--- config.mk ---
export PLATFORM = ihp-sg13g2
export DESIGN_NAME = logic_unit_flat
export DESIGN_NICKNAME = d
export VERILOG_FILES = /design/src/rtl/logic_unit_pkg.sv /design/src/rtl/logic_unit_if.sv /design/src/rtl/logic_unit_bitwise_op.sv /design/src/rtl/logic_unit.sv /design/src/flat_wrapper.sv
export SDC_FILE = /design/constraint.sdc
export NUM_CORES = 1
export LEC_CHECK = 0
export BUFFER_PORTS_ARGS = -buffer_cell sg13g2_buf_2
export CAP_MARGIN = 20
export CORE_UTILIZATION = 47
export CTS_CLUSTER_SIZE = 8
export DETAILED_ROUTE_END_ITERATION = 10
export PLACE_DENSITY_LB_ADDON = 0.2
export SYNTH_ARGS = -nofsm -noshare
export SYNTH_HDL_FRONTEND = slang
export SYNTH_HIERARCHICAL = 1
export SYNTH_SLANG_ARGS = --single-unit
--- constraint.sdc ---
create_clock -name clk -period 1.63 [get_ports clk]
set_input_delay 0.4075 -clock clk [delete_from_list [all_inputs] [get_ports clk]]
set_output_delay 0.4075 -clock clk [all_outputs]
set_load 0.01 [all_outputs]
--- src/rtl/logic_unit_pkg.sv ---
// logic_unit_pkg: shared op/state encodings and the per-bit logic function
package logic_unit_pkg;
    typedef enum logic [2:0] {
        OP_AND, OP_OR, OP_XOR, OP_NAND, OP_NOR, OP_XNOR, OP_ANDN, OP_PASS
    } op_e;
    typedef enum logic {IDLE, FOLD} state_e;
    function automatic logic apply_op(op_e op, logic x, logic y);
        case (op)
            OP_AND:  return x & y;
            OP_OR:   return x | y;
            OP_XOR:  return x ^ y;
            OP_NAND: return ~(x & y);
            OP_NOR:  return ~(x | y);
            OP_XNOR: return ~(x ^ y);
            OP_ANDN: return x & ~y;
            default: return x;
        endcase
    endfunction
endpackage

--- src/rtl/logic_unit_if.sv ---
// logic_unit_if: input beat stream and result stream of logic_unit
interface logic_unit_if #(parameter int WIDTH = 8, parameter int COUNT_W = 8);
    logic               in_valid;
    logic               in_ready;
    logic [WIDTH-1:0]   in_a;
    logic [WIDTH-1:0]   in_b;
    logic [2:0]         in_op;
    logic               in_acc;
    logic               in_last;
    logic               out_valid;
    logic               out_ready;
    logic [WIDTH-1:0]   out_data;
    logic               out_zero;
    logic [COUNT_W-1:0] out_count;
    modport master (
        output in_valid, in_a, in_b, in_op, in_acc, in_last, out_ready,
        input  in_ready, out_valid, out_data, out_zero, out_count
    );
    modport slave (
        input  in_valid, in_a, in_b, in_op, in_acc, in_last, out_ready,
        output in_ready, out_valid, out_data, out_zero, out_count
    );
endinterface

--- src/rtl/logic_unit_bitwise_op.sv ---
// bitwise_op: combinational bitwise function f(x, y) selected by op
module bitwise_op
    import logic_unit_pkg::*;
#(
    parameter int WIDTH = 8
) (
    input  op_e              op,
    input  logic [WIDTH-1:0] x,
    input  logic [WIDTH-1:0] y,
    output logic [WIDTH-1:0] f
);
    for (genvar i = 0; i < WIDTH; i++) begin : g_bit
        assign f[i] = apply_op(op, x[i], y[i]);
    end
endmodule

--- src/rtl/logic_unit.sv ---
// logic_unit: registered bitwise logic unit with single-beat and fold modes
module logic_unit
    import logic_unit_pkg::*;
#(
    parameter int WIDTH   = 8,
    parameter int COUNT_W = 8
) (
    input logic         clk,
    input logic         rst_n,
    logic_unit_if.slave bus
);
    state_e             state, state_d;
    op_e                op_q, op_d, op;
    logic [WIDTH-1:0]   acc, acc_d, x, y, f, res;
    logic [COUNT_W-1:0] cnt, cnt_d, cnt_inc, res_cnt;
    logic               accept, wr;

    assign bus.in_ready = !bus.out_valid || bus.out_ready;
    assign accept       = bus.in_valid && bus.in_ready;
    // one function unit serves both paths; in FOLD the accumulator is x
    assign op      = state == FOLD ? op_q : op_e'(bus.in_op);
    assign x       = state == FOLD ? acc : bus.in_a;
    assign y       = state == FOLD ? bus.in_a : bus.in_b;
    assign cnt_inc = &cnt ? cnt : cnt + 1'b1;

    bitwise_op #(.WIDTH(WIDTH)) u_op (.op(op), .x(x), .y(y), .f(f));

    always_comb begin
        state_d = state;
        acc_d   = acc;
        cnt_d   = cnt;
        op_d    = op_q;
        wr      = 1'b0;
        res     = f;
        res_cnt = COUNT_W'(1);
        if (accept) begin
            if (state == IDLE && !bus.in_acc) begin
                wr = 1'b1;
            end else if (state == IDLE) begin
                op_d = op_e'(bus.in_op);
                if (bus.in_last) begin
                    wr  = 1'b1;
                    res = bus.in_a;
                end else begin
                    acc_d   = bus.in_a;
                    cnt_d   = COUNT_W'(1);
                    state_d = FOLD;
                end
            end else if (bus.in_last) begin
                wr      = 1'b1;
                res_cnt = cnt_inc;
                state_d = IDLE;
            end else begin
                acc_d = f;
                cnt_d = cnt_inc;
            end
        end
    end

    always_ff @(posedge clk or negedge rst_n) begin
        if (!rst_n) begin
            state         <= IDLE;
            acc           <= '0;
            cnt           <= '0;
            op_q          <= OP_AND;
            bus.out_valid <= 1'b0;
            bus.out_data  <= '0;
            bus.out_zero  <= 1'b1;
            bus.out_count <= '0;
        end else begin
            state <= state_d;
            acc   <= acc_d;
            cnt   <= cnt_d;
            op_q  <= op_d;
            if (wr) begin
                bus.out_valid <= 1'b1;
                bus.out_data  <= res;
                bus.out_zero  <= res == '0;
                bus.out_count <= res_cnt;
            end else if (bus.out_ready) begin
                bus.out_valid <= 1'b0;
            end
        end
    end
endmodule

--- src/flat_wrapper.sv ---
// flat-port wrapper written by rule: the top's interface ports become plain ports
module logic_unit_flat import logic_unit_pkg::*;
#(
    parameter int WIDTH   = 8,
    parameter int COUNT_W = 8
)
  (clk, rst_n, bus_in_valid, bus_in_a, bus_in_b, bus_in_op, bus_in_acc, bus_in_last, bus_out_ready, bus_in_ready, bus_out_valid, bus_out_data, bus_out_zero, bus_out_count);
  logic_unit_if #(.WIDTH(WIDTH), .COUNT_W(COUNT_W)) bus_i ();
  input logic clk;
  input logic rst_n;
  input wire logic [$bits(bus_i.in_valid)-1:0] bus_in_valid;
  input wire logic [$bits(bus_i.in_a)-1:0] bus_in_a;
  input wire logic [$bits(bus_i.in_b)-1:0] bus_in_b;
  input wire logic [$bits(bus_i.in_op)-1:0] bus_in_op;
  input wire logic [$bits(bus_i.in_acc)-1:0] bus_in_acc;
  input wire logic [$bits(bus_i.in_last)-1:0] bus_in_last;
  input wire logic [$bits(bus_i.out_ready)-1:0] bus_out_ready;
  output wire logic [$bits(bus_i.in_ready)-1:0] bus_in_ready;
  output wire logic [$bits(bus_i.out_valid)-1:0] bus_out_valid;
  output wire logic [$bits(bus_i.out_data)-1:0] bus_out_data;
  output wire logic [$bits(bus_i.out_zero)-1:0] bus_out_zero;
  output wire logic [$bits(bus_i.out_count)-1:0] bus_out_count;
  assign bus_i.in_valid = bus_in_valid;
  assign bus_i.in_a = bus_in_a;
  assign bus_i.in_b = bus_in_b;
  assign bus_i.in_op = bus_in_op;
  assign bus_i.in_acc = bus_in_acc;
  assign bus_i.in_last = bus_in_last;
  assign bus_i.out_ready = bus_out_ready;
  assign bus_in_ready = bus_i.in_ready;
  assign bus_out_valid = bus_i.out_valid;
  assign bus_out_data = bus_i.out_data;
  assign bus_out_zero = bus_i.out_zero;
  assign bus_out_count = bus_i.out_count;
  logic_unit #(.WIDTH(WIDTH), .COUNT_W(COUNT_W)) u_core (.clk(clk), .rst_n(rst_n), .bus(bus_i));
endmodule
==> impl_metrics.toml, run 1 <==
[status]
run_status = "completed"

[worst_hold_path]
min-delay-start = "u_core/bus.out_count[5]"
min_path_type = "flop to flop"

[route]
drt_iter0_drc = 132
postRouteAntennaNets = 0
post_drt_via_cell_ratio = 6.03
drt_pass1_iterations = 5
routed_wl_mm = 9.39
drt-wirelength-per-cell_um = 22.7
vias = 2491
drc_errors = 0

[timing]
final.setup_skew_ns = 0.00687
fmax_mhz = 651
grt_setup_unrepaired = "yes"
final-hold-violation-count = 0
report.final.slew_viol_count = 0
finalCriticalPeriod_ns = 1.54
slew-limit-headroom = 0.832
setup_viol = 0
finalCritPeriodShare = 0.942
worstMarginPinSlew_ns = 0.422
fanout_violations = 0

[critical_path]
timing.rr.start = "u_core/state"
start_kind = "flop"
worstPathMaxFanout = 5
wp_buf_inv = 2
worst_ep_required_time_ns = 1.72
cell_with_the_largest_stage_delay_on_the_worst_path = "sg13g2_or4_1"
critical_path.max_stage_delay_ns = 0.22
arrival_ns = 1.63
crit_path_start = "u_core/state"
critical_path_class = "flop to flop"
cp_cell_sequence = "buf_4 -> mux2_2 -> buf_2 -> nor2_2 -> nor3_1 -> o21ai_1 -> nand2_2 -> or4_1 -> nor4_2 -> mux2_1 -> a22oi_1"
critPathCaptureType = "flop"
timing.critical_path.max_delay_family = "simple AND/OR/NAND/NOR gates"

[clock_network]
clock_path_buffers = 2
cts_sinks = 38
clock_tree.root_cell = "sg13g2_buf_4"
cts_htree_levels = 3
clkTransAtPathRegs_ns = 0.04
tritoncts = "built"
cts_buffers = 9
insertion_delay_ns = 0.22
holdBufCountCts = 0

[synth]
yosys_reg_bits = 38
postSynth.topFlopCell = "sg13g2_dfrbpq_1"
synthesis.area_um2 = 5000
synth_fp_nets = 338
post_synth.cell_area_avg_um2 = 16.0
yosys.cell_count.top_type = "sg13g2_dfrbpq_1"
synth_top_cells_by_count = "38 x sg13g2_dfrbpq_1, 32 x sg13g2_a21oi_1, 29 x sg13g2_mux2_1"
synth.top_cell.area_share = 0.372
synth_cells = 313
portion_of_the_post_synthesis_area_used_by_sequential_elements = 0.372
ys_top_cells_by_area = "sg13g2_dfrbpq_1 37%, sg13g2_mux2_1 11%, sg13g2_a21oi_1 5.8%, sg13g2_a21o_1 4.8%, sg13g2_o21ai_1 4.5%"
yosys_warnings = 5
post-synth-top-area-cell = "sg13g2_dfrbpq_1"
synthDistinctLibCells = 34

[global_routing]
grt_use_total = 0.0694
via_count_of_the_first_global_routing_pass = 2580
antenna_found_initial = 0
overflow = 0
grt_first_pass_wirelength_mm = 15.5
grt_max_degree = 9

[placed_design]
half_perimeter_wire_length_of_the_detailed_placement_result_mm = 7.63
buffer_ports.inserted = 43
placement.cell_area_um2 = 5590
gp_congestion = 0.533

[floorplan]
floorplan.rows = 26
ioPinCount = 44
floorplan.tapcells = 0
core_area_um2 = 10100
die_area_um2 = 19100
die_h_um = 138
dieWidth_um = 138
effective_utilization_at_floorplan = 0.496

[finish]
finalInstanceArea_um2 = 5770
num_antenna_cells = 0
post_route_cells_drive_above_1_share = 0.252
area_delta_synth_final_pct = 15.3
final_net_count = 438

[job]
cap_viol_max_count = 0

[power_and_ir_drop]
leakage_nw = 303
report.power.total_mw = 3.17
power-per-cell-area_nw_per_um2 = 549
vdd.ir_drop.worst_mv = 5.49
## per-stage QoR
stage / worst slack (ns) / cells / setup TNS, ns / hold slack, ns / util
finish: 0.0940 / 413 / 0 / 0.295 / 0.572
global route: -0.0143 / 413 / -0.0262 / 0.321 / 0.572
CTS: 0.0164 / 413 / 0 / 0.296 / 0.569
detailed placement: -0.120 / 402 / -0.168 / 0.283 / 0.554
global placement: -0.0742 / 402 / -0.0742 / 0.279 / 0.554
floorplan: 0.0272 / 313 / 0 / 0.281 / -
## report_power, final
group          total, mW  internal (mW)  switching (mW)
sequential          1.68           1.58          0.0995
combinational       1.07          0.535           0.535
clock              0.419          0.206           0.213
total               3.17           2.32           0.848
## routing by layer
metal / wire length (µm) / vias to the layer above / global-route usage
Metal5: 0 / - / 0
Metal4: 210 / 0 / 0
Metal3: 4490 / 49 / 0.118
Metal2: 4690 / 1105 / 0.165
Metal1: - / 1337 / -
## tightest hold or removal path, stage by stage (launching register included)
cell and delay [ns]:
sg13g2_dfrbpq_1 0.18, sg13g2_nand2b_1 0.04, sg13g2_o21ai_1 0.04
## final timing paths
path	cells past startpoint	end	slack [ns]
setup / recovery	11	u_core/bus.out_zero	0.09
hold / removal	2	u_core/bus.out_count[5]	0.29
setup reg to reg	11	u_core/bus.out_zero	0.09
hold reg to reg	2	u_core/bus.out_count[5]	0.29
max in group asynchronous	3	u_core/bus.out_count[6]	0.83
min in group asynchronous	1	u_core/bus.out_data[4]	0.43
## cell families after synthesis
family / share of synthesized area
mux: 0.105
compound gates: 0.201
xor+xnor: 0.0174
buf+inv: 0.0888
simple gates: 0.216
flops: 0.372
## registers in the layout, indices dropped and copies added (netlist names)
signal,count
u_core/op_q,3
u_core/acc,8
u_core/state,1
u_core/bus.out_zero,1
u_core/bus.out_count,8
u_core/cnt,8
u_core/bus.out_valid,1
u_core/bus.out_data,8
## what timing repair did
item,CTS,global route
gates cloned,0,0
setup buffers,0,0
pin swaps,0,1
setup endpoints to repair,1,19
gates resized for setup,1,10
## area by class of cell
class	instances	area, µm²
Sequential cell	38	1860
Clock buffer	9	131
Inverter	11	59.9
Fill cell	565	4320
Timing Repair Buffer	111	987
Clock inverter	2	10.9
Multi-Input combinational cell	242	2720
## cells in the final DEF, fill, tap and decap left out, types with 2 or more instances in the layout
| master | synthesis | layout |
|---|---|---|
| sg13g2_nor2b_1 | 14 | 13 |
| sg13g2_nand4_1 | 4 | 4 |
| sg13g2_a21oi_2 | 13 | 13 |
| sg13g2_nand2b_1 | 9 | 9 |
| sg13g2_or3_1 | 2 | 2 |
| sg13g2_a21o_1 | 19 | 19 |
| sg13g2_buf_8 | 8 | 3 |
| sg13g2_mux2_2 | 0 | 4 |
| sg13g2_nor2_2 | 6 | 6 |
| sg13g2_or4_1 | 2 | 2 |
| sg13g2_nor3_1 | 12 | 12 |
| sg13g2_xnor2_1 | 6 | 6 |
| sg13g2_buf_1 | 3 | 50 |
| sg13g2_a22oi_1 | 4 | 4 |
| sg13g2_nand3_1 | 12 | 12 |
| sg13g2_nand2_1 | 14 | 14 |
| sg13g2_and2_1 | 6 | 6 |
| sg13g2_inv_1 | 11 | 13 |
| sg13g2_nor2_1 | 12 | 12 |
| sg13g2_o21ai_1 | 25 | 25 |
| sg13g2_nand3b_1 | 2 | 2 |
| sg13g2_dfrbpq_1 | 38 | 37 |
| sg13g2_buf_2 | 3 | 53 |
| sg13g2_a21oi_1 | 32 | 32 |
| sg13g2_nand2_2 | 6 | 6 |
| sg13g2_buf_4 | 7 | 14 |
| sg13g2_and4_1 | 6 | 6 |
| sg13g2_mux2_1 | 29 | 25 |
Note: power is estimated with default switching activity, not from simulation.
==> run 2, diff against run 1 <==
Settings changed: CORE_MARGIN set to 20.
==> impl_metrics.toml, run 2 (synthesized netlist as in run 1, its figures left out) <==
[finish]
post_route_cells_drive_above_1_share = 0.251
layout_common_cells = "54 x sg13g2_buf_1, 47 x sg13g2_buf_2, 37 x sg13g2_dfrbpq_1, 32 x sg13g2_a21oi_1"
finalInstanceArea_um2 = 5870
area_delta_synth_final_pct = 17.3
most_frequent_standard_cell_in_the_layout_excluding_fill_and_tap_cells = "sg13g2_buf_1"
final_net_count = 440
final_core_utilization = 0.581
num_antenna_cells = 0

[floorplan]
die_h_um = 143
ioPinCount = 44
effective_utilization_at_floorplan = 0.496
dieWidth_um = 143
core_area_um2 = 10100
floorplan.rows = 26
die_area_um2 = 20500
floorplan.tapcells = 0

[global_routing]
grt_max_degree = 9
grt_use_total = 0.0659
overflow = 0
grt_first_pass_wirelength_mm = 15.4
antenna_found_initial = 0
via_count_of_the_first_global_routing_pass = 2535

[route]
drc_errors = 0
vias = 2516
drt-wirelength-per-cell_um = 23.5
wire_length_on_metal4_um = 61
routed_wl_mm = 9.73
wire_length_on_metal3_mm = 4.51
drt_iter0_drc = 144
routedLengthmetal2_mm = 5.16
postRouteAntennaNets = 0
post_drt_via_cell_ratio = 6.06
drt_pass1_iterations = 4

[placed_design]
half_perimeter_wire_length_of_the_detailed_placement_result_mm = 7.80
gp_congestion = 0.526
placement.cell_area_um2 = 5650
pre_cts_slack_ns = -0.117
buffer_ports.inserted = 43

[timing]
final-hold-violation-count = 0
final.setup_skew_ns = 0.00441
final_critical_path_setup_slack_ns = 0.0896
worstMarginPinSlew_ns = 0.374
grt_setup_unrepaired = "yes"
report.final.slew_viol_count = 0
fmax_mhz = 649
setup_viol = 0
slew-limit-headroom = 0.851
finalCriticalPeriod_ns = 1.54
fanout_violations = 0
finalCritPeriodShare = 0.945
setup_tns_ns = 0

[power_and_ir_drop]
power-per-cell-area_nw_per_um2 = 546
vdd.ir_drop.worst_mv = 4.58
leakage_nw = 299
report.power.total_mw = 3.21

[critical_path]
arrival_ns = 1.64
ff2ff_setup_slack_ns = 0.09
worst_ep_required_time_ns = 1.73
critical_path_class = "flop to flop"
start_kind = "flop"
critPathCaptureType = "flop"
worstPathMaxFanout = 8

[clock_network]
clock_path_buffers = 2
clock_tree.root_cell = "sg13g2_buf_4"
cts_buffers = 9
insertion_delay_ns = 0.23
clkTransAtPathRegs_ns = 0.04
holdBufCountCts = 0
cts_sinks = 38
tritoncts = "built"
cts_htree_levels = 3

[status]
run_status = "completed"

[worst_hold_path]
min_path_type = "flop to flop"

[job]
cap_viol_max_count = 0
[run 2: changes by cell type in the layout (fill, tap and decap cells not counted)]
cell	previous run	this run
sg13g2_buf_2	53	47
sg13g2_buf_1	50	54
sg13g2_buf_8	3	6
sg13g2_a21o_1	19	18
sg13g2_a21o_2	0	1
sg13g2_buf_16	0	1
sg13g2_nor2b_1	13	12
sg13g2_nor2b_2	1	2
[run 2: timing repair]
action                                  4_1_cts  5_1_grt
resized for setup                             2        7
endpoints found under the setup margin        1        2
pin swaps                                     0        3
setup buffers                                 0        3
[run 2: worst max-delay path, stage by stage, from the launching register on]
cell             delay (ns)
sg13g2_dfrbpq_2        0.23
sg13g2_buf_8           0.10
sg13g2_buf_16          0.07
sg13g2_nor2b_2         0.03
sg13g2_a21o_2          0.15
sg13g2_o21ai_1         0.12
sg13g2_a21oi_2         0.08
sg13g2_a21oi_2         0.07
sg13g2_nand2_2         0.07
sg13g2_or4_1           0.21
sg13g2_nor4_2          0.09
sg13g2_mux2_1          0.13
sg13g2_a22oi_1         0.05
[run 2: layout make-up]
| cell class | instances | area, µm² |
|---|---|---|
| Sequential cell | 38 | 1860 |
| Timing Repair Buffer | 113 | 1080 |
| Clock buffer | 9 | 131 |
| Multi-Input combinational cell | 242 | 2730 |
| Inverter | 11 | 59.9 |
| Clock inverter | 2 | 10.9 |
| Fill cell | 555 | 4230 |
[run 2: path summary, 6_finish.rpt]
path                                         start                      end  cells past startpoint
max                                   u_core/state      u_core/bus.out_zero                     12
min                        u_core/bus.out_count[5]  u_core/bus.out_count[5]                      2
max reg2reg                           u_core/state      u_core/bus.out_zero                     12
min reg2reg                u_core/bus.out_count[5]  u_core/bus.out_count[5]                      2
max in group asynchronous                    rst_n            u_core/acc[6]                      2
min in group asynchronous                    rst_n           u_core/op_q[2]                      1
[run 2: metal layers]
layer,track usage,vias up,part of all wire
Metal4,0,0,0.0063
Metal3,0.110,21,0.46
Metal1,-,1344,-
Metal2,0.159,1151,0.53
Metal5,0,-,0
[run 2: per-stage QoR]
stage	hold slack (ns)	cells
5_1_grt	0.317	415
4_1_cts	0.299	412
2_1_floorplan	0.281	313
6_report	0.293	415
3_5_place_dp	0.282	401
3_3_place_gp	0.281	401
[run 2: power by group]
| part | internal [mW] | switching, mW | total (mW) |
|---|---|---|---|
| Sequential | 1.58 | 0.103 | 1.68 |
| Clock | 0.206 | 0.211 | 0.417 |
| Combinational | 0.559 | 0.547 | 1.11 |
| Total | 2.35 | 0.861 | 3.21 |
==> run 3, diff against run 2 <==
Settings changed: CORE_MARGIN 20 to 25, CORE_UTILIZATION 47 to 53, PLACE_DENSITY_LB_ADDON 0.2 to 0.15.
==> impl_metrics.toml, run 3 (synthesized netlist as in run 1, its figures left out) <==
[critical_path]
cell_with_the_largest_stage_delay_on_the_worst_path = "sg13g2_dfrbpq_2"
worst_ep_required_time_ns = 1.74
start_kind = "flop"
worst_path_most_repeated_cell = "sg13g2_o21ai_1"
timing.critical_path.depth = 12
timing.critical_path.max_delay_family = "compound AO/OA/AOI/OAI gates"
worstPathMaxFanout = 8
arrival_ns = 1.67
reg2reg_depth = 12
critical_path.max_stage_delay_ns = 0.22
critical_path_class = "flop to flop"
critPathCaptureType = "flop"
wp_buf_inv = 4
cp_cell_sequence = "buf_8 -> buf_4 -> buf_4 -> nor2b_2 -> a21o_1 -> xnor2_1 -> o21ai_1 -> o21ai_1 -> o21ai_1 -> buf_1 -> mux2_1 -> mux2_1"

[timing]
fin_hold_ws_ns = 0.289
final-hold-violation-count = 0
final.setup_skew_ns = 0.00680
fmax_mhz = 641
finalCriticalPeriod_ns = 1.56
finalCritPeriodShare = 0.958
setup_tns_ns = 0
final_critical_path_setup_slack_ns = 0.0692
worstMarginPinSlew_ns = 0.405
setup_viol = 0
report.final.slew_viol_count = 0
grt_setup_unrepaired = "yes"
fanout_violations = 0
slew-limit-headroom = 0.838

[finish]
post_route_cells_drive_above_1_share = 0.269
final_cells = 409
finalInstanceArea_um2 = 5780
multiInputGateArea_um2 = 2730
final_net_count = 434
num_antenna_cells = 0
fill_cells = 496
layout.area.seq_um2 = 1860
area_delta_synth_final_pct = 15.5
layout_common_cells = "54 x sg13g2_buf_2, 42 x sg13g2_buf_1, 37 x sg13g2_dfrbpq_1, 32 x sg13g2_a21oi_1"
most_frequent_standard_cell_in_the_layout_excluding_fill_and_tap_cells = "sg13g2_buf_2"

[placed_design]
gp_congestion = 0.481
half_perimeter_wire_length_of_the_detailed_placement_result_mm = 7.84
placement.cell_area_um2 = 5540
buffer_ports.inserted = 43
post-place-cells = 396
pre_cts_slack_ns = -0.0761

[clock_network]
tritoncts = "built"
cts_sinks = 38
holdBufCountCts = 0
insertion_delay_ns = 0.23
cts_buffers = 9
clkTransAtPathRegs_ns = 0.04
clock_tree.root_cell = "sg13g2_buf_4"
cts_htree_levels = 3
clock_path_buffers = 2

[route]
vias = 2434
drt_iter0_drc = 151
post_drt_via_cell_ratio = 5.95
wire_length_on_metal4_um = 91
wire_length_on_metal3_mm = 4.08
drt-wirelength-per-cell_um = 23.6
postRouteAntennaNets = 0
routedLengthmetal2_mm = 5.47
drt_pass1_iterations = 4
drc_errors = 0
routed_wl_mm = 9.64

[power_and_ir_drop]
power-per-cell-area_nw_per_um2 = 550
leakage_nw = 240
vdd.ir_drop.worst_mv = 6.96

[worst_hold_path]
min_path_type = "flop to flop"
worstHoldPathCells = 2

[floorplan]
floorplan.tapcells = 0
die_h_um = 147
dieWidth_um = 147
core_area_um2 = 9120
floorplan.rows = 25
ioPinCount = 44
effective_utilization_at_floorplan = 0.549
die_area_um2 = 21700

[global_routing]
grt_use_total = 0.0621
grt_max_degree = 9
grt_first_pass_wirelength_mm = 15.3
via_count_of_the_first_global_routing_pass = 2447
antenna_found_initial = 0
overflow = 0

[job]
cap_viol_max_count = 0

[status]
run_status = "completed"
-- run 3: cell type report --
cell class,instances,share of cell area
Timing Repair Buffer,107,0.171
Clock buffer,9,0.0226
Inverter,11,0.0104
Sequential cell,38,0.322
Clock inverter,2,0.00188
Multi-Input combinational cell,242,0.471
-- run 3: stage by stage --
| stage | total power, mW | utilization |
|---|---|---|
| 2_1_floorplan | 2.44 | - |
| 3_3_place_gp | 2.72 | 0.608 |
| 3_5_place_dp | 2.75 | 0.608 |
| 4_1_cts | 3.16 | 0.624 |
| 5_1_grt | 3.37 | 0.634 |
| 6_report | 3.18 | 0.634 |
-- run 3: path summary, 6_finish.rpt --
| check | slack (ns) | start | endpoint |
|---|---|---|---|
| worst max-delay path | 0.07 | u_core/state | u_core/bus.out_data[3] |
| worst min-delay path | 0.29 | u_core/bus.out_count[5] | u_core/bus.out_count[5] |
| worst max register to register | 0.07 | u_core/state | u_core/bus.out_data[3] |
| worst min register to register | 0.29 | u_core/bus.out_count[5] | u_core/bus.out_count[5] |
| max in group asynchronous | 0.79 | rst_n | u_core/bus.out_data[4] |
| min in group asynchronous | 0.39 | rst_n | u_core/bus.out_count[7] |
-- run 3: worst register-to-register path, stage by stage, from the launching register on --
cell and delay, ns:
sg13g2_dfrbpq_2 0.22, sg13g2_buf_8 0.09, sg13g2_buf_4 0.11, sg13g2_buf_4 0.11
sg13g2_nor2b_2 0.04, sg13g2_a21o_1 0.14, sg13g2_xnor2_1 0.10, sg13g2_o21ai_1 0.08
sg13g2_o21ai_1 0.10, sg13g2_o21ai_1 0.11, sg13g2_buf_1 0.10, sg13g2_mux2_1 0.14
sg13g2_mux2_1 0.12
-- run 3: metal layers --
| metal | share of wire | vias up | GRT usage |
|---|---|---|---|
| Metal1 | - | 1331 | - |
| Metal2 | 0.57 | 1076 | 0.166 |
| Metal3 | 0.42 | 27 | 0.0909 |
| Metal4 | 0.0094 | 0 | 0 |
| Metal5 | 0 | - | 0 |
-- run 3: repair_timing --
item | CTS | global route
setup endpoints to repair | 0 | 7
setup buffers | 0 | 2
resized for setup | 0 | 19
-- run 3: power breakdown --
part	internal (mW)	switching [mW]
combinational	0.549	0.538
sequential	1.58	0.0991
clock	0.206	0.208
